### config.mk
export PLATFORM = ihp-sg13g2
export DESIGN_NAME = pwm_led_ctrl
export DESIGN_NICKNAME = d
export VERILOG_FILES = /design/src/rtl/pwm_led_ctrl.sv
export SDC_FILE = /design/constraint.sdc
export NUM_CORES = 1
export LEC_CHECK = 0
export BUFFER_PORTS_ARGS = -buffer_cell sg13g2_buf_2
export CAP_MARGIN = 20
export CORE_AREA = 17 17 121 124
export CTS_BUF_LIST = sg13g2_buf_4
export DETAILED_ROUTE_END_ITERATION = 8
export DIE_AREA = 0 0 138 141
export PLACE_DENSITY_LB_ADDON = 0.2
export SLEW_MARGIN = 20
export SYNTH_ARGS = -nofsm -noshare
export SYNTH_HDL_FRONTEND = slang
export SYNTH_SLANG_ARGS = --single-unit
### constraint.sdc
create_clock -name clk -period 1.9 [get_ports clk]
set_clock_uncertainty 0.05 [all_clocks]
set_input_delay 0.19 -clock clk [delete_from_list [all_inputs] [get_ports clk]]
set_output_delay 0.19 -clock clk [all_outputs]
set_load 0.05 [all_outputs]
### src/rtl/pwm_led_ctrl.sv
// Multi-channel PWM LED driver with boundary-synchronous duty updates and optional linear fade.
// pwm lags the period counter by one cycle; no flow control, writes are accepted every cycle.
module pwm_led_ctrl #(
  parameter int CH = 4,
  parameter int W  = 4,
  localparam int SW = $clog2(CH)
) (
  input  logic          clk,
  input  logic          rst_n,
  input  logic          wr_en,
  input  logic [SW-1:0] wr_ch,
  input  logic [W-1:0]  wr_duty,
  input  logic          wr_fade,
  input  logic [SW-1:0] sel,
  output logic [CH-1:0] pwm,
  output logic          led_out,
  output logic          period_start,
  output logic [CH-1:0] fading
);

  localparam logic [W-1:0] LAST = W'((2 ** W) - 2);

  logic [W-1:0]  cnt;
  logic [W-1:0]  cnt_nxt;
  logic          run;
  logic          boundary;
  logic [W-1:0]  shadow [CH];
  logic [W-1:0]  active [CH];
  logic [CH-1:0] mode;
  logic [SW-1:0] sel_q;
  logic [(2**SW)-1:0] pwm_ext;

  // run holds the counter at 0 for the first cycle after reset so that cycle shows period_start
  assign boundary = run && (cnt == LAST);

  always_comb begin
    cnt_nxt = '0;
    if (run && !boundary) cnt_nxt = cnt + 1'b1;
  end

  always_ff @(posedge clk) begin
    if (!rst_n) begin
      cnt          <= '0;
      run          <= 1'b0;
      period_start <= 1'b0;
      sel_q        <= '0;
    end else begin
      run          <= 1'b1;
      cnt          <= cnt_nxt;
      period_start <= (cnt_nxt == '0);
      if (boundary) sel_q <= sel;
    end
  end

  // Active update reads pre-write shadow/mode, so a coincident write lands one period later
  always_ff @(posedge clk) begin
    if (!rst_n) begin
      for (int i = 0; i < CH; i++) begin
        shadow[i] <= '0;
        active[i] <= '0;
      end
      mode <= '0;
      pwm  <= '0;
    end else begin
      for (int i = 0; i < CH; i++) begin
        if (wr_en && (wr_ch == SW'(i))) begin
          shadow[i] <= wr_duty;
          mode[i]   <= wr_fade;
        end
        if (boundary) begin
          if (!mode[i])                    active[i] <= shadow[i];
          else if (active[i] < shadow[i])  active[i] <= active[i] + 1'b1;
          else if (active[i] > shadow[i])  active[i] <= active[i] - 1'b1;
        end
        pwm[i] <= (cnt < active[i]);
      end
    end
  end

  always_comb begin
    fading = '0;
    for (int i = 0; i < CH; i++) fading[i] = mode[i] && (active[i] != shadow[i]);
  end

  // Unused select codes map onto zero padding, keeping led_out low for out-of-range sel_q
  always_comb begin
    pwm_ext         = '0;
    pwm_ext[CH-1:0] = pwm;
  end

  assign led_out = pwm_ext[sel_q];

endmodule
======== Word level (Yosys, flattened, before mapping) ========
Memory sizes are Yosys's and may differ from the RTL's.
Index checks and enable logic that the tools add are counted.
word-level totals
  logic and storage cells ................. 163
  flip-flop bits (word level) ............. 16
  bits in writable memories ............... 32
  output and inout port bits .............. 10
  bits of input ports ..................... 12
  memories ................................ 2
memories
  name    words  width  read ports  clocked after memory_dff  write ports  line  RTL
  active  4      4      4           0                         4            28    logic [W-1:0] active [CH];
  shadow  4      4      4           0                         4            27    logic [W-1:0] shadow [CH];
cells by class
  equality and inequality tests ........... 8
  reductions and logical operators ........ 13
  bitwise gates (word level) .............. 16
  mux-type cells .......................... 93
  order comparisons ....................... 13
  $add $sub $neg .......................... 9
operator list
  cell                 count
  $mux 1               75
  $mux 4               17
  $lt 4x4->1           8
  $add 4x1->4 const B  5
  $gt 4x4->1           4
  $ne 4x4->1           4
  $or 1x1->1           16
  $sub 4x1->4 const B  4
  $logic_and 1x1->1    10
  $eq 2x2->1 const B   2
  $eq 4x4->1 const B   1
  $logic_not 4->1      1
  $lt 2x3->1 const B   1
  $bmux 1 s2           1
  $eq 2x1->1 const B   1
  $logic_not 2->1      1
  $logic_not 1->1      1

======== Longest topological paths before layout ========
  depth in word-level cells ............... 8
  depth in mapped cells ................... 10
  mapped depth without buffers ............ 7

======== Worst setup path before layout ========
OpenSTA, ideal clock, no wires.
  path kind ............................... register -> register
  from .................................... memory active[0][0]
  to ...................................... memory active[0][3]
  stages on the path, launching flop included .. 9
  arrival ................................. 1.310 ns
  path slack .............................. 0.412 ns
  required time ........................... 1.722 ns
  path buffers ............................ 1
  path through ............................ dfrbpq_1 buf_1 xor2_1 nor4_2 nor2_1 nand2_1 nor3_1 o21ai_1 o21ai_1
RTL lines
  what             line
  start, declared  28

==> flow_metrics.py <==
metrics = {
    "outcome": {
        "outcome": "complete, no violations",
    },
    "critical_path": {
        "cp-start-kind": "register",
        "critical_path_class": "register to register",
        "arrival_ns": 1.57,
        "crit_path_end_kind": "register",
        "slowest_delay_ns": 0.27,
        "cp_slowest_cell": "dfrbpq_1",
        "required_ns": 1.95,
        "crit_top_cell": "a21oi_1",
        "crit_fanout": 7,
        "path_cells": "inv_1 -> a221oi_1 -> a21oi_1 -> a21oi_1 -> mux2_1 -> xnor2_1 -> o21ai_1",
    },
    "global_route": {
        "grt_pass1_vias": 3180,
        "grt.total_usage_pct": 8.275,
        "gr-total-overflow": 0,
        "grt_pass1_wl_um": 18930,
        "antenna_found_initial": 0,
        "grt_max_degree": 9,
    },
    "power_and_ir_drop": {
        "power.density_nw_per_um2": 291.3,
        "finalPower_uw": 1952,
        "vdd.ir_drop.worst_mv": 3.290,
        "p_leak_uw": 0.2639,
    },
    "floorplan": {
        "tapCellCount": 0,
        "die_area_um2": 19460,
        "coreArea_um2": 10580,
        "dieHeight_um": 141,
        "rows": 27,
        "start_util_pct": 59.64,
        "io-pin-count": 22,
        "die_w_um": 138,
    },
    "clock_tree": {
        "cts_tree": "built",
        "cts_resized": 0,
        "cts_setup_buffers": 0,
        "cts.reportedPaths.clkPinSlew_ns": 0.05,
        "cts_root_buf": "buf_4",
        "cts.path.max_buffers": 2,
        "cts_made_buffers": 9,
        "insertion_delay_ns": 0.23,
        "clock-sinks": 48,
        "ctsHoldBuffers": 0,
        "htreeDepth": 3,
    },
    "synthesis": {
        "post-synth-top-count-cell": "dfrbpq_1",
        "synth_area_um2": 6310,
        "synth.distinct_cells": 35,
        "yosysWarnings": 1,
        "synth_largest_area_cell": "dfrbpq_1",
        "synth_common_cells": "48 x dfrbpq_1, 45 x nand2_1, 37 x a21oi_1",
        "synth_top_cell_area_share_pct": 37.27,
        "synth_flop_cell": "dfrbpq_1",
        "synth_area_leaders": "dfrbpq_1 37%, a21oi_1 5.3%, nand2_1 5.2%",
        "syn_avg_cell_area_um2": 14.09,
        "ys_seq_area_share_pct": 37.27,
        "ys_seq_elements": 48,
        "syn_inst": 448,
    },
    "sta": {
        "fin_crit_sh_pct": 79.87,
        "hold_viol": 0,
        "setup_tns_ns": 0,
        "worst_pin_slew_ns": 0.2846,
        "period_needed_ns": 1.518,
        "maxSlewHeadroom_pct": 88.65,
        "setup_violations": 0,
        "max_freq_mhz": 658.9,
        "slew_violations": 0,
        "rsz0062_at_grt": "no",
        "drv_fanout": 0,
    },
    "flow_run": {
        "drv_cap": 0,
    },
    "drt": {
        "dr.pass1.iters": 4,
        "drc": 0,
        "viasPerCell": 6.172,
        "ant_nets": 0,
        "vias": 3154,
        "wirelength_um": 11260,
        "drtIter0Drc": 316,
        "wl_per_cell_um": 22.03,
    },
    "placed_design": {
        "gp_congestion": 0.5011,
        "dp_hpwl_um": 8775,
        "port_buffers": 21,
    },
    "worst_hold_path": {
        "min_path_type": "primary input to register",
    },
    "layout": {
        "nNetsFinal": 525,
        "nFillCells": 580,
        "n_antenna_cell": 0,
        "area_delta_synth_final_pct": 6.182,
        "drive_above_1_share_pct": 6.654,
    },
}
==> stage by stage <==
step | hold slack, ns | util (%) | setup WS, ns | cells | instance area [µm²]
4_1_cts | 0.04813 | 63.32 | 0.3724 | 511 | 6701
5_1_grt | 0.03617 | 63.32 | 0.2400 | 511 | 6701
6_report | 0.05430 | 63.32 | 0.3824 | 511 | 6701
2_1_floorplan | 0.1722 | - | 0.4120 | 495 | 6652
3_5_place_dp | 0.2652 | 62.09 | 0.3830 | 502 | 6570
3_3_place_gp | 0.2532 | 62.09 | 0.4755 | 502 | 6570
==> kinds of logic (layout without fill, tap and decap cells) <==
| logic type | count (synthesis) | in the layout | synth area share (%) |
|---|---|---|---|
| other | 1 | 48 | 0.1150 |
| multiplexers | 13 | 13 | 4.055 |
| XOR/XNOR | 22 | 22 | 5.061 |
| flip-flops | 48 | 48 | 37.27 |
| AND/OR/NAND/NOR | 189 | 189 | 26.69 |
| buffers and inverters | 67 | 83 | 9.604 |
| AO/OA/AOI/OAI | 108 | 108 | 17.21 |
==> final timing paths <==
| path | endpoint | startpoint | cells after the start | slack, ns |
|---|---|---|---|---|
| setup / recovery | active[2][2]$_SDFFCE_PN0P_ | active[2][2]$_SDFFCE_PN0P_ | 7 | 0.38 |
| hold / removal | run$_DFF_P_ | rst_n | 1 | 0.05 |
| setup reg to reg | active[2][2]$_SDFFCE_PN0P_ | active[2][2]$_SDFFCE_PN0P_ | 7 | 0.38 |
| hold reg to reg | sel_q[0]$_SDFFE_PN0P_ | sel_q[0]$_SDFFE_PN0P_ | 2 | 0.28 |
==> placed cells by master (no fill, tap or decap), drive strengths merged, types with 15 or more instances in the layout <==
cell	synthesis	routed
tiehi	1	48
inv	28	28
buf	39	55
nand3	16	16
and2	18	18
a21oi	37	37
dfrbpq	48	48
o21ai	35	35
nand2	45	45
a22oi	22	22
nor2	27	27
nor3	15	15
nand2b	27	27
==> where the power goes <==
| group | switching, µW | internal, µW |
|---|---|---|
| clock network | 218 | 174 |
| logic | 93.5 | 61.4 |
| registers | 18.1 | 1390 |
==> final cells by class <==
| type | instances | area (µm²) | area share, % |
|---|---|---|---|
| Clock buffer | 9 | 130.6 | 1.950 |
| Timing Repair Buffer | 46 | 372.0 | 5.551 |
| Sequential cell | 48 | 2351 | 35.09 |
| Multi-Input combinational cell | 332 | 3346 | 49.93 |
| Tie cell | 48 | 348.4 | 5.199 |
| Inverter | 28 | 152.4 | 2.275 |
==> critical path: cells and delay by family (launching register included) <==
kind | cells | cell delay [ns]
AO/OA/AOI/OAI | 4 | 0.61
multiplexers | 1 | 0.22
buffers and inverters | 1 | 0.13
XOR/XNOR | 1 | 0.11
flip-flops | 1 | 0.27
==> routing by layer <==
| layer | vias up | track usage, % | routed length, µm | part of all wire (%) |
|---|---|---|---|---|
| Metal3 | 99 | 13.14 | 5140 | 46 |
| Metal1 | 1646 | - | - | - |
| Metal2 | 1407 | 20.92 | 5600 | 50 |
| Metal4 | 2 | 0.09766 | 514 | 4.6 |
| Metal5 | - | 0 | 2 | 0.018 |
==> state kept, by name, indices dropped and copies added (netlist names) <==
| name | flops |
|---|---|
| pwm | 4 |
| period_start | 1 |
| sel_q | 2 |
| active | 16 |
| mode | 4 |
| cnt | 4 |
| shadow | 16 |
| run | 1 |
No activity file was read; power rests on OpenSTA's default activity.
